==> src/rtl/micro_seq_pkg.sv <==
// -----------------------------------------------------------------------------
// micro_seq_pkg
// Shared definitions for the microprogram sequencer: widths, microstore word
// field positions, sequencing opcodes, FSM state encoding and a helper that
// packs a microstore word from its fields.
// -----------------------------------------------------------------------------
package micro_seq_pkg;

  localparam int MS_W    = 9;
  localparam int UADDR_W = 5;
  localparam int ROM_W   = 18;

  // Microstore word layout: [17:9] microword, [8:7] seq_op,
  // [6:5] flag select, [4:0] branch target.
  localparam int MS_LSB  = 9;
  localparam int OP_LSB  = 7;
  localparam int SEL_LSB = 5;
  localparam int TGT_LSB = 0;

  typedef enum logic [1:0] {
    SEQ_NEXT = 2'b00,
    SEQ_JUMP = 2'b01,
    SEQ_CJMP = 2'b10,
    SEQ_END  = 2'b11
  } seq_op_e;

  typedef enum logic [1:0] {
    ST_IDLE  = 2'b00,
    ST_FETCH = 2'b01,
    ST_ISSUE = 2'b10,
    ST_FIN   = 2'b11
  } state_e;

  function automatic logic [ROM_W-1:0] ms_word(
    input logic [MS_W-1:0]    m,
    input seq_op_e            op,
    input logic [1:0]         sel,
    input logic [UADDR_W-1:0] tgt
  );
    return {m, op, sel, tgt};
  endfunction

endpackage

==> src/rtl/micro_seq_if.sv <==
// -----------------------------------------------------------------------------
// micro_seq_if
// Groups the sequencer's control inputs and microword outputs.
//   start, entry_addr[4:0], flags[3:0], stall : requester -> sequencer
//   ms_m[8:0], ms_valid, upc[4:0], busy, done : sequencer -> requester
//   uinst_cnt[15:0] : issued-word counter, present only when
//                     MICRO_SEQ_TRACE_EN is defined
// Modports: master (requester side), slave (sequencer side).
// -----------------------------------------------------------------------------
interface micro_seq_if;
  import micro_seq_pkg::*;

  logic               start;
  logic [UADDR_W-1:0] entry_addr;
  logic [3:0]         flags;
  logic               stall;
  logic [MS_W-1:0]    ms_m;
  logic               ms_valid;
  logic [UADDR_W-1:0] upc;
  logic               busy;
  logic               done;
`ifdef MICRO_SEQ_TRACE_EN
  logic [15:0]        uinst_cnt;
`endif

  modport master (
    output start, entry_addr, flags, stall,
`ifdef MICRO_SEQ_TRACE_EN
    input  uinst_cnt,
`endif
    input  ms_m, ms_valid, upc, busy, done
  );

  modport slave (
    input  start, entry_addr, flags, stall,
`ifdef MICRO_SEQ_TRACE_EN
    output uinst_cnt,
`endif
    output ms_m, ms_valid, upc, busy, done
  );

endinterface

==> src/rtl/micro_rom.sv <==
// -----------------------------------------------------------------------------
// micro_rom
// 32 x 18 microstore with a registered (synchronous) read port. The output
// register only updates when rd_en_i is high, so the word stays put while the
// consumer stalls.
//   clk     : clock
//   rd_en_i : capture the word at addr_i on this edge
//   addr_i  : microstore address
//   data_o  : registered microstore word
// -----------------------------------------------------------------------------
module micro_rom
  import micro_seq_pkg::*;
(
  input  logic               clk,
  input  logic               rd_en_i,
  input  logic [UADDR_W-1:0] addr_i,
  output logic [ROM_W-1:0]   data_o
);

  logic [ROM_W-1:0] word_d;
  logic [ROM_W-1:0] data_q;

  // Default program: 0 -> 1 -> (Z ? 4 : 2) -> 5 (END), unused words are END.
  always_comb begin
    word_d = ms_word(9'b0, SEQ_END, 2'd0, 5'd0);
    case (addr_i)
      5'd0:    word_d = ms_word(9'b000_010_010, SEQ_NEXT, 2'd0, 5'd0);
      5'd1:    word_d = ms_word(9'b001_110_001, SEQ_CJMP, 2'd0, 5'd4);
      5'd2:    word_d = ms_word(9'b010_011_011, SEQ_JUMP, 2'd0, 5'd5);
      5'd4:    word_d = ms_word(9'b011_010_110, SEQ_NEXT, 2'd0, 5'd0);
      5'd5:    word_d = ms_word(9'b111_100_100, SEQ_END,  2'd0, 5'd0);
      default: word_d = ms_word(9'b0, SEQ_END, 2'd0, 5'd0);
    endcase
  end

  always_ff @(posedge clk) begin
    if (rd_en_i) data_q <= word_d;
  end

  assign data_o = data_q;

endmodule

==> src/rtl/micro_seq.sv <==
// -----------------------------------------------------------------------------
// micro_seq
// Microprogram sequencer: on start it walks the microstore from entry_addr,
// issuing one microword every two cycles (FETCH then ISSUE) until an END word
// has been issued, then pulses done.
//   clk : clock, rst : asynchronous active-high reset
//   bus : micro_seq_if.slave (start/entry_addr/flags/stall in,
//         ms_m/ms_valid/upc/busy/done out)
// Optional feature: define MICRO_SEQ_TRACE_EN to add bus.uinst_cnt, a
// saturating count of microwords accepted since the last start.
// -----------------------------------------------------------------------------
module micro_seq
  import micro_seq_pkg::*;
(
  input  logic       clk,
  input  logic       rst,
  micro_seq_if.slave bus
);

  state_e             state_q, state_d;
  logic [UADDR_W-1:0] upc_q, upc_d;
  logic               rom_en;
  logic               issue_exit;
  logic [ROM_W-1:0]   rom_data;

  seq_op_e            seq_op;
  logic [1:0]         flag_sel;
  logic [UADDR_W-1:0] target;

  micro_rom u_rom (
    .clk     (clk),
    .rd_en_i (rom_en),
    .addr_i  (upc_q),
    .data_o  (rom_data)
  );

  assign seq_op   = seq_op_e'(rom_data[OP_LSB +: 2]);
  assign flag_sel = rom_data[SEL_LSB +: 2];
  assign target   = rom_data[TGT_LSB +: UADDR_W];

  always_ff @(posedge clk or posedge rst) begin
    if (rst) begin
      state_q <= ST_IDLE;
      upc_q   <= '0;
    end else begin
      state_q <= state_d;
      upc_q   <= upc_d;
    end
  end

  // Next-state and next-upc; the ROM is only read in FETCH so its output
  // register keeps the issued word stable across stall cycles.
  always_comb begin
    state_d    = state_q;
    upc_d      = upc_q;
    rom_en     = 1'b0;
    issue_exit = 1'b0;
    case (state_q)
      ST_IDLE: begin
        if (bus.start) begin
          state_d = ST_FETCH;
          upc_d   = bus.entry_addr;
        end
      end
      ST_FETCH: begin
        rom_en  = 1'b1;
        state_d = ST_ISSUE;
      end
      ST_ISSUE: begin
        if (!bus.stall) begin
          issue_exit = 1'b1;
          state_d    = ST_FETCH;
          case (seq_op)
            SEQ_NEXT: upc_d = upc_q + 5'd1;
            SEQ_JUMP: upc_d = target;
            SEQ_CJMP: upc_d = bus.flags[flag_sel] ? target : upc_q + 5'd1;
            SEQ_END:  state_d = ST_FIN;
            default:  upc_d = upc_q;
          endcase
        end
      end
      ST_FIN:  state_d = ST_IDLE;
      default: state_d = ST_IDLE;
    endcase
  end

  // Outputs decode straight from the state register, so an asynchronous
  // reset clears them in the same cycle.
  assign bus.ms_valid = (state_q == ST_ISSUE);
  assign bus.ms_m     = (state_q == ST_ISSUE) ? rom_data[MS_LSB +: MS_W] : '0;
  assign bus.upc      = upc_q;
  assign bus.busy     = (state_q != ST_IDLE);
  assign bus.done     = (state_q == ST_FIN);

`ifdef MICRO_SEQ_TRACE_EN
  logic [15:0] uinst_cnt_q;

  always_ff @(posedge clk or posedge rst) begin
    if (rst) begin
      uinst_cnt_q <= '0;
    end else if (state_q == ST_IDLE && bus.start) begin
      uinst_cnt_q <= '0;
    end else if (issue_exit && uinst_cnt_q != 16'hFFFF) begin
      uinst_cnt_q <= uinst_cnt_q + 16'd1;
    end
  end

  assign bus.uinst_cnt = uinst_cnt_q;
`endif

endmodule
==> src/flat_wrapper.sv <==
// flat-port wrapper written by rule: the top's interface ports become plain ports
module micro_seq_flat import micro_seq_pkg::*;
  (clk, rst, bus_start, bus_entry_addr, bus_flags, bus_stall, bus_ms_m, bus_ms_valid, bus_upc, bus_busy, bus_done);
  micro_seq_if bus_i ();
  input  logic clk;
  input  logic rst;
  input wire logic [$bits(bus_i.start)-1:0] bus_start;
  input wire logic [$bits(bus_i.entry_addr)-1:0] bus_entry_addr;
  input wire logic [$bits(bus_i.flags)-1:0] bus_flags;
  input wire logic [$bits(bus_i.stall)-1:0] bus_stall;
  output wire logic [$bits(bus_i.ms_m)-1:0] bus_ms_m;
  output wire logic [$bits(bus_i.ms_valid)-1:0] bus_ms_valid;
  output wire logic [$bits(bus_i.upc)-1:0] bus_upc;
  output wire logic [$bits(bus_i.busy)-1:0] bus_busy;
  output wire logic [$bits(bus_i.done)-1:0] bus_done;
  assign bus_i.start = bus_start;
  assign bus_i.entry_addr = bus_entry_addr;
  assign bus_i.flags = bus_flags;
  assign bus_i.stall = bus_stall;
  assign bus_ms_m = bus_i.ms_m;
  assign bus_ms_valid = bus_i.ms_valid;
  assign bus_upc = bus_i.upc;
  assign bus_busy = bus_i.busy;
  assign bus_done = bus_i.done;
  micro_seq u_core (.clk(clk), .rst(rst), .bus(bus_i));
endmodule
==> config.mk <==
export PLATFORM = asap7
export DESIGN_NAME = micro_seq_flat
export DESIGN_NICKNAME = d
export VERILOG_FILES = /design/src/rtl/micro_seq_pkg.sv /design/src/rtl/micro_seq_if.sv /design/src/rtl/micro_rom.sv /design/src/rtl/micro_seq.sv /design/src/flat_wrapper.sv
export SDC_FILE = /design/constraint.sdc
export NUM_CORES = 1
export LEC_CHECK = 0
export BUFFER_PORTS_ARGS = -buffer_cell BUFx4_ASAP7_75t_R
export CAP_MARGIN = 10
export CORE_MARGIN = 1
export CORE_UTILIZATION = 54
export CORNER = TC
export CTS_CLUSTER_DIAMETER = 5
export DETAILED_ROUTE_END_ITERATION = 12
export PLACE_DENSITY = 0.88
export RECOVER_POWER = 25
export SLEW_MARGIN = 10
export SYNTH_ARGS = -nofsm -noshare
export SYNTH_HDL_FRONTEND = slang
export SYNTH_HIERARCHICAL = 1
export SYNTH_MINIMUM_KEEP_SIZE = 0
export SYNTH_SLANG_ARGS = --single-unit
export TNS_END_PERCENT = 5
==> constraint.sdc <==
# times in ps, capacitances in fF
create_clock -name clk -period 270 [get_ports clk]
set_input_delay 40.5 -clock clk [delete_from_list [all_inputs] [get_ports clk]]
set_output_delay 40.5 -clock clk [all_outputs]
set_load 10 [all_outputs]
==> flow_summary.toml, run 1 <==
[placed_design]
dpl.hpwl_microns = 278.9
place_area_sq_um = 21.18
place_ws_ps = 14.50
port_buffers = 29
dp_cells = 220
gp_congestion = 0.4918

[worst_hold_path]
hold_path.class = "in2async"

[detailed_routing]
initialDrtViolationCount = 39
viasPerCell = 6.080
wl_microns = 341
ant_nets = 0
dr.pass1.iters = 4
wl_m2_microns = 120
dr_wl_m4_microns = 29
wl_m3_microns = 170
wl_per_cell_microns = 1.516
vias = 1368
routed.top_layer = "M5"
drc = 0

[timing]
hold_viol = 0
drv_slew = 0
fin_hold_ws_ps = 7.247
clock-skew-final_ps = 4.142
finalCritPeriodShare_pct = 96.90
tightestPinTransition_ps = 66.45
period_needed_ps = 261.6
max_freq_ghz = 3.822
layout_setup_ws_ps = 8.375
tns_ps = 0
rsz0062_at_grt = "no"
finalSetupViolations = 0
max-slew-margin-rel_pct = 79.23

[cts]
cts-htree-levels = 1
cts_buffers = 3
cts_root_buffer = "BUFx2"
cts.sinks = 18
clock_latency_ps = 46
cts.path.max_buffers = 2
hold_buffers = 0
cts_tree = "done"
path_clk_slew_ps = 33

[synthesis]
syn_area_per_cell_sq_um = 0.1164
synth_warnings = 34
synth-seq-area-share_pct = 33.78
syn_area_sq_um = 17.35
synth.top_cell.area_share_pct = 18.49
ys_types = 36
synth.area.top_cells = "DFFHQNx1 18%, DFFASRHQNx1 15%, AND3x1 7.1%"
synthCells = 149
synth_top_area_cell = "DFFHQNx1"
yosys_register_bits = 18

[flow_run]
drv_cap = 0

[finish]
final_cells = 225
finalNetCount = 199
finish.utilization_pct = 71.73
diodes = 0
drive_gt1_share_pct = 36.22
area_growth_pct = 25.38
fin_area_sq_um = 21.75

[floorplanning]
dieArea_sq_um = 58.80
start_util_pct = 57.21
dieHeight_microns = 7.668
top_level_ports = 30
fp-row-count = 20
core_area_sq_um = 30.33
die_w_microns = 7.668

[global_routing]
grt-ovfl-total = 0
grt_pass1_wl_microns = 567
grt_pass1_vias = 1290
grt_max_degree = 14
grt.total_usage_pct = 7.554

[worst_setup_path]
end_kind = "flip-flop"
cp-start-kind = "flip-flop"
r2r_start = "u_core/state_q[1]"
reg2reg_slack_ps = 8
cp_max_fo = 8
regToRegEndpoint = "u_core/bus.upc[2]"
criticalPathCategory = "reg2reg"
required_ps = 303
worstPathArrival_ps = 295
reg2reg_depth = 6

[power]
pwr-share-comb_pct = 67.8
power_frac_seq_pct = 25.2
total_power_uw = 621.7
ir_drop_v = 0.01583
p_leak_nw = 18.80
p_per_area_mw_per_mm2 = 28580
p_clk_share_pct = 7.0
switching_share_pct = 48.02
power.switching_uw = 298.5
p_int_uw = 323.1

[run_status]
outcome = "finished, final reports clean"
==> placed cells by master (no fill, tap or decap), types with 3 or more instances in the layout <==
| master | count |
|---|---|
| BUFx2 | 3 |
| AND4x1 | 3 |
| NAND2x1 | 7 |
| NOR2x1 | 4 |
| AOI21x1 | 4 |
| BUFx4 | 28 |
| TIEHIx1 | 7 |
| DFFASRHQNx1 | 7 |
| INVx2 | 3 |
| OR3x1 | 6 |
| OA211x2 | 5 |
| AND3x1 | 14 |
| AO21x1 | 13 |
| DFFHQNx1 | 11 |
| INVx1 | 26 |
| AND2x2 | 6 |
| TIELOx1 | 5 |
| BUFx3 | 4 |
==> how the worst max path moves through the flow <==
| stage | slack (ps) | end | start |
|---|---|---|---|
| 3_5_place_dp | 14 | u_core/bus.upc[2] | u_core/state_q[1] |
| 5_1_grt | 1 | bus_ms_valid | u_core/state_q[1] |
| 3_3_place_gp | 23 | u_core/bus.upc[1] | u_core/u_rom/data_o[7] |
| 4_1_cts | 1 | bus_upc[0] | u_core/bus.upc[0] |
| 2_1_floorplan | 5 | u_core/u_rom/data_o[7] | u_core/bus.upc[4] |
| 6_report | 8 | u_core/bus.upc[2] | u_core/state_q[1] |
==> power by group through the flow <==
stage / Sequential, mW / Combinational [mW] / Clock (mW)
3_3_place_gp: 0.161 / 0.402 / 0
4_1_cts: 0.156 / 0.417 / 0.0435
6_report: 0.156 / 0.422 / 0.0434
5_1_grt: 0.158 / 0.436 / 0.0461
2_1_floorplan: 0.158 / 0.350 / 0
3_5_place_dp: 0.162 / 0.408 / 0
==> final cells by class <==
type	instances	area, sq um
multi-input combinational	87	8.938
fill	171	8.573
sequential	18	5.861
timing repair buffer	35	3.616
inverter	29	1.312
tap	40	1.166
tie	12	0.5249
clock buffer	4	0.3353
==> critical path, cell delays in order (launching register included) <==
cell	delay (ps)
DFFASRHQNx1	66
BUFx3	27
OR2x2	26
AO221x1	54
BUFx3	35
NAND2x1	11
OA211x2	29
==> flip-flops by register name (all words and copies together), names as in the netlist <==
register,cells
u_core/u_rom/data_o,11
u_core/bus.upc,5
u_core/state_q,2
==> timing repair <==
action | in CTS | in global routing
resized for setup | 2 | 3
hold endpoints to repair | 0 | 0
setup endpoints to repair | 10 | 4
setup buffers | 1 | 0
==> layer usage <==
metal | vias to the layer above | global-route usage (%)
M7 | - | 0
M6 | 0 | 0
M5 | 0 | 3.752
M4 | 21 | 1.625
M3 | 86 | 15.49
M2 | 711 | 15.99
M1 | 550 | -
==> kinds of logic after synthesis <==
group	share of synthesized area, %
other	0.5042
buffers and inverters	14.20
DFF	33.78
and+or+nand+nor	25.63
xor gates and xnor gates	2.773
AOI/OAI and AO/OA	22.35
adders and majority gates	0.7563
==> cells in the mapped netlist (all sizes together) <==
library cell / instances
OA211: 5
AO221: 2
OR2: 2
BUF: 13
OR3: 7
XNOR2: 2
AOI22: 2
TIEHI: 1
AND4: 4
DFFHQN: 11
NAND2: 8
AND2: 6
OA22: 1
AO21: 14
NOR2: 4
NOR3: 1
AOI21: 4
OA21: 2
MAJ: 1
OAI21: 2
OR4: 2
DFFASRHQN: 7
TIELO: 1
AO32: 1
AND3: 14
AO222: 1
INV: 29
AO22: 1
XOR2: 1
Note: power is estimated with default switching activity, not from simulation.
==> run 2, diff against run 1 <==
Settings changed: CORE_UTILIZATION 54 to 53, SYNTH_HIERARCHICAL 1 to not set, SYNTH_MINIMUM_KEEP_SIZE 0 to not set.
==> run 2 against run 1 <==
  * Flip-flop and latch count unchanged
  * Cell area fell by 12%
  * Clock power is essentially flat
  * Critical path depth down 3
  * Highest routed layer unchanged
  * First-iteration DRC count is 44% lower
  * Die area down 9.7%
  * Worst setup slack better by 0.19 ps
  * Combinational power shrank 12%
  * Sequential share of layout area up 3.6 points
  * Via count decreased by 11%
==> flow_summary.toml, run 2 <==
[run_status]
outcome = "finished, final reports clean"

[finish]
n_fill_cell = 145
fin_area_sq_um = 19.17
area_growth_pct = 29.43
final_cells = 190
finalNetCount = 166
drive_gt1_share_pct = 38.82
layout_common_cells = "25 x BUFx4, 17 x INVx1, 11 x AND3x1, 11 x AO32x1, 11 x DFFHQNx1"
largest_register_ffs = 11
diodes = 0
layout_commonest_cell = "BUFx4"
finish.utilization_pct = 71.35

[detailed_routing]
ant_nets = 0
wl_microns = 297
wl_per_cell_microns = 1.563
viasPerCell = 6.400
vias = 1216
initialDrtViolationCount = 22
dr.pass1.iters = 2
drc = 0

[synthesis]
synthFlopType = "DFFHQNx1"
ys_async_sr_fraction_pct = 38.89
syn_area_sq_um = 14.81
synth_commonest_cells = "17 x INVx1, 11 x AND3x1, 11 x AO32x1, 11 x DFFHQNx1, 9 x AO21x1"
synth_top_area_cell = "DFFHQNx1"
syn_area_per_cell_sq_um = 0.1288
synth_warnings = 1
yosysMostFrequentCell = "INVx1"
synth-seq-area-share_pct = 39.57
ys_types = 32
yosys_register_bits = 18
synthCells = 115
synth.area.top_cells = "DFFHQNx1 22%, DFFASRHQNx1 18%, AO32x1 8.7%"
synth.top_cell.area_share_pct = 21.65

[worst_setup_path]
required_ps = 230
criticalPathCategory = "reg2out"
worstPathArrival_ps = 221
cp_max_fo = 17
cp-start-kind = "flip-flop"
end_kind = "output pin"

[timing]
finalSetupViolations = 0
tns_ps = 0
hold_viol = 0
rsz0062_at_grt = "no"
tightestPinTransition_ps = 88.19
max_freq_ghz = 3.825
layout_setup_ws_ps = 8.563
drv_slew = 0
clock-skew-final_ps = 4.387
period_needed_ps = 261.4
max-slew-margin-rel_pct = 72.44
fin_hold_ws_ps = 6.387
finalCritPeriodShare_pct = 96.83

[power]
p_int_uw = 299.6
p_per_area_mw_per_mm2 = 30260
total_power_uw = 580.3
pwr-share-comb_pct = 64.0
power.switching_uw = 280.6
power_frac_seq_pct = 28.5
switching_share_pct = 48.36
ir_drop_v = 0.01222
p_clk_share_pct = 7.5
p_leak_nw = 15.89

[global_routing]
grt_max_degree = 18
grt-ovfl-total = 0
grt_pass1_wl_microns = 492
grt.total_usage_pct = 7.322
grt_pass1_vias = 1142

[floorplanning]
core_area_sq_um = 26.87
die_w_microns = 7.286
fp-row-count = 19
dieArea_sq_um = 53.09
start_util_pct = 55.13
dieHeight_microns = 7.286
top_level_ports = 30

[flow_run]
drv_cap = 0

[placed_design]
dpl.hpwl_microns = 228.2
port_buffers = 26
place_area_sq_um = 18.63
gp_congestion = 0.4609
place_ws_ps = 36.17
dp_cells = 184

[cts]
cts.sinks = 18
cts_tree = "done"
cts_buffers = 3
cts.path.max_buffers = 2
path_clk_slew_ps = 33
cts-htree-levels = 1
cts_root_buffer = "BUFx2"
hold_buffers = 0
clock_latency_ps = 46

[worst_hold_path]
hold_path.class = "in2async"
==> run 2: path summary, 6_finish.rpt <==
check | startpoint | endpoint | slack (ps) | depth (start not counted)
worst max-delay path | u_core.state_q[0] | bus_ms_m[0] | 9 | 3
worst min-delay path | rst | u_core.state_q[0] | 6 | 2
worst max register to register | u_core.state_q[1] | u_core.bus.upc[1] | 28 | 7
worst min register to register | u_core.u_rom.data_o[7] | u_core.u_rom.data_o[7] | 58 | 1
max in group asynchronous | rst | u_core.bus.upc[0] | 245 | 2
min in group clk | bus_stall | u_core.state_q[1] | 31 | 4
==> run 2: power groups by stage <==
stage               Sequential (mW)  Combinational, mW  Clock, mW
global route                  0.167              0.385     0.0453
global placement              0.169              0.356          0
floorplan                     0.157              0.311          0
detailed placement            0.170              0.361          0
CTS                           0.165              0.368     0.0438
finish                        0.165              0.371     0.0437
==> run 2: cell type report <==
type	count	area [sq um]	area share (%)
clock buffers	4	0.3353	1.749
inverters	22	1.094	5.703
multi-input cells	67	7.086	36.96
flip-flops and latches	18	5.861	30.57
well taps	38	1.108	5.779
tie cells	7	0.3062	1.597
repair buffers	34	3.383	17.64
==> run 2: metal layers <==
metal  wire length, microns  up-vias  part of all wire, %  global-route usage, %
M6                        0        0                    0                      0
M5                       15        0                  5.1                  2.824
M7                        0        -                    0                      0
M1                        -      467                    -                      -
M3                      153       85                   52                  15.54
M2                       99      643                   33                  14.97
M4                       29       21                  9.8                  2.356
==> run 2: what timing repair did <==
action	4_1_cts	5_1_grt
setup endpoints to repair	9	1
setup buffers	1	1
pin swaps	0	1
resized for setup	1	1
==> run 2: kinds of logic after synthesis <==
kind of cell	count (synthesis)	synth area share, %
flops	18	39.57
other cells	1	0.2953
simple gates	32	20.96
compound gates	34	25.79
xor+xnor	1	1.083
buf+inv	29	12.30
==> run 2: critical path, cell delays in order, from the launching register on <==
cell	delay, ps
DFFASRHQNx1	68
BUFx4f	34
AND3x1	31
BUFx4	35
==> run 3, diff against run 2 <==
Settings changed: PLACE_DENSITY 0.88 to 0.78.
==> run 3 against run 2 <==
  * Worst setup slack got worse by 0.38 ps
  * Flip-flop and latch count unchanged
  * Non-clock buffer count increased by 1
  * Via count decreased by 4.4%
  * Wire length decreased by 4.0%
  * Cell area increased by 2.7%
  * Register-to-register slack got worse by 15 ps
  * Critical path depth increased by 2
  * Cell count increased by 0.53%
  * Critical endpoint is now bus_ms_m[2]
  * Largest cell class unchanged
  * Highest routed layer unchanged
==> flow_summary.toml, run 3 (synthesized netlist as in run 2, its figures left out) <==
[run_status]
outcome = "finished, final reports clean"

[detailed_routing]
dr.pass1.iters = 3
wl_microns = 285
dr_wl_m4_microns = 29
routed.top_layer = "M5"
vias = 1162
ant_nets = 0
viasPerCell = 6.084
initialDrtViolationCount = 6
wl_m2_microns = 97
wl_per_cell_microns = 1.492
wl_m3_microns = 139
drc = 0

[floorplanning]
core_area_sq_um = 26.87
top_level_ports = 30
dieHeight_microns = 7.286
die_w_microns = 7.286
start_util_pct = 55.13
fp-row-count = 19
dieArea_sq_um = 53.09

[cts]
cts.sinks = 18
path_clk_slew_ps = 33
cts_tree = "done"
cts_buffers = 3
cts.path.max_buffers = 2
cts-htree-levels = 1
clock_latency_ps = 46
cts_root_buffer = "BUFx2"

[placed_design]
gp_congestion = 0.4806
dpl.hpwl_microns = 227.7
port_buffers = 26
place_ws_ps = 37.60
dp_cells = 185

[worst_setup_path]
criticalPathCategory = "reg2out"
reg2reg_slack_ps = 14
cp-startpoint = "u_core.state_q[1]"
worstPathCellList = "BUFx6f -> INVx5 -> BUFx4f -> AND3x1 -> BUFx4f"
max_stage_delay_ps = 66
end_kind = "output pin"
worst_path_max_delay_cell = "DFFASRHQNx1"
cp_max_fo = 9
cp_top_family = "buffers and inverters"
worstPathArrival_ps = 221
path_buf_inv = 4
cp-start-kind = "flip-flop"
r2r_start = "u_core.state_q[1]"
reg2reg_depth = 7
required_ps = 230
cp_num_cells = 5
crit_path_frequent_cell = "BUFx4f"

[flow_run]
drv_cap = 0

[timing]
tns_ps = 0
hold_viol = 0
tightestPinTransition_ps = 86.98
max_freq_ghz = 3.820
layout_setup_ws_ps = 8.186
max-slew-margin-rel_pct = 72.82
finalSetupViolations = 0
period_needed_ps = 261.8
clock-skew-final_ps = 4.113
finalCritPeriodShare_pct = 96.97
drv_slew = 0
rsz0062_at_grt = "no"

[global_routing]
grt.total_usage_pct = 7.110
grt_max_degree = 13
grt_pass1_vias = 1177
grt_pass1_wl_microns = 481
grt-ovfl-total = 0

[power]
ir_drop_v = 0.01305
p_clk_share_pct = 7.4
p_leak_nw = 17.42
switching_share_pct = 47.65
pwr-share-comb_pct = 64.5
power.switching_uw = 281.2
total_power_uw = 590.0
p_int_uw = 308.9
p_per_area_mw_per_mm2 = 29980
power_frac_seq_pct = 28.1

[finish]
final_cells = 191
drive_gt1_share_pct = 39.22
area_growth_pct = 32.88
diodes = 0
finish.utilization_pct = 73.25
largest_register_ffs = 11
layout_common_cells = "17 x INVx1, 17 x BUFx4, 11 x AND3x1, 11 x AO32x1, 11 x DFFHQNx1"
finalNetCount = 167

[worst_hold_path]
hold_path.class = "in2async"
[run 3: changes by cell type in the layout (fill, tap and decap cells not counted)]
cell,delta
BUFx6f,+9
BUFx4,-8
BUFx3,+1
BUFx2,-1
[run 3: worst paths after layout]
| path | end |
|---|---|
| setup / recovery | bus_ms_m[2] |
| hold / removal | u_core.state_q[0] |
| setup reg to reg | u_core.bus.upc[0] |
| hold reg to reg | u_core.u_rom.data_o[7] |
| max in group asynchronous | u_core.bus.upc[0] |
| min in group clk | u_core.state_q[1] |
[run 3: layer usage]
metal	track usage, %	vias to the layer above
M7	0	-
M6	0	0
M5	3.654	0
M4	2.112	21
M3	14.61	70
M2	14.45	602
M1	-	469
[run 3: cell type report]
class	count	area [sq um]
flip-flops and latches	18	5.861
well taps	38	1.108
tie cells	7	0.3062
repair buffers	35	3.893
clock buffers	4	0.3353
multi-input cells	67	7.086
inverters	22	1.094
fillers	156	7.188
[run 3: worst reg2reg max path, stage delays in order, from the launching register on]
cell and delay (ps):
DFFASRHQNx1 66, BUFx6f 24, BUFx3 26, NOR2x2 14
AO22x2 31, NAND2x2 16, OR5x1 42, OA211x2 37
[run 3: power by group through the flow]
stage	Clock, mW	Sequential, mW	Combinational [mW]
finish	0.0438	0.166	0.381
global route	0.0468	0.168	0.394
CTS	0.0443	0.166	0.376
detailed placement	0	0.170	0.365
global placement	0	0.169	0.361
floorplan	0	0.157	0.311
[run 3: what timing repair did]
action / CTS / global route
gates resized for setup: 6 / 14
endpoints found under the setup margin: 9 / 9
setup buffers: 2 / 0
hold buffers: 0 / 0
[run 3: per-stage QoR]
step                hold slack (ps)  instance area [sq um]
floorplan                     34.08                  15.08
global placement              60.10                  18.72
detailed placement            60.12                  18.72
CTS                           7.396                  19.35
global route                  6.479                  19.68
finish                        5.795                  19.68
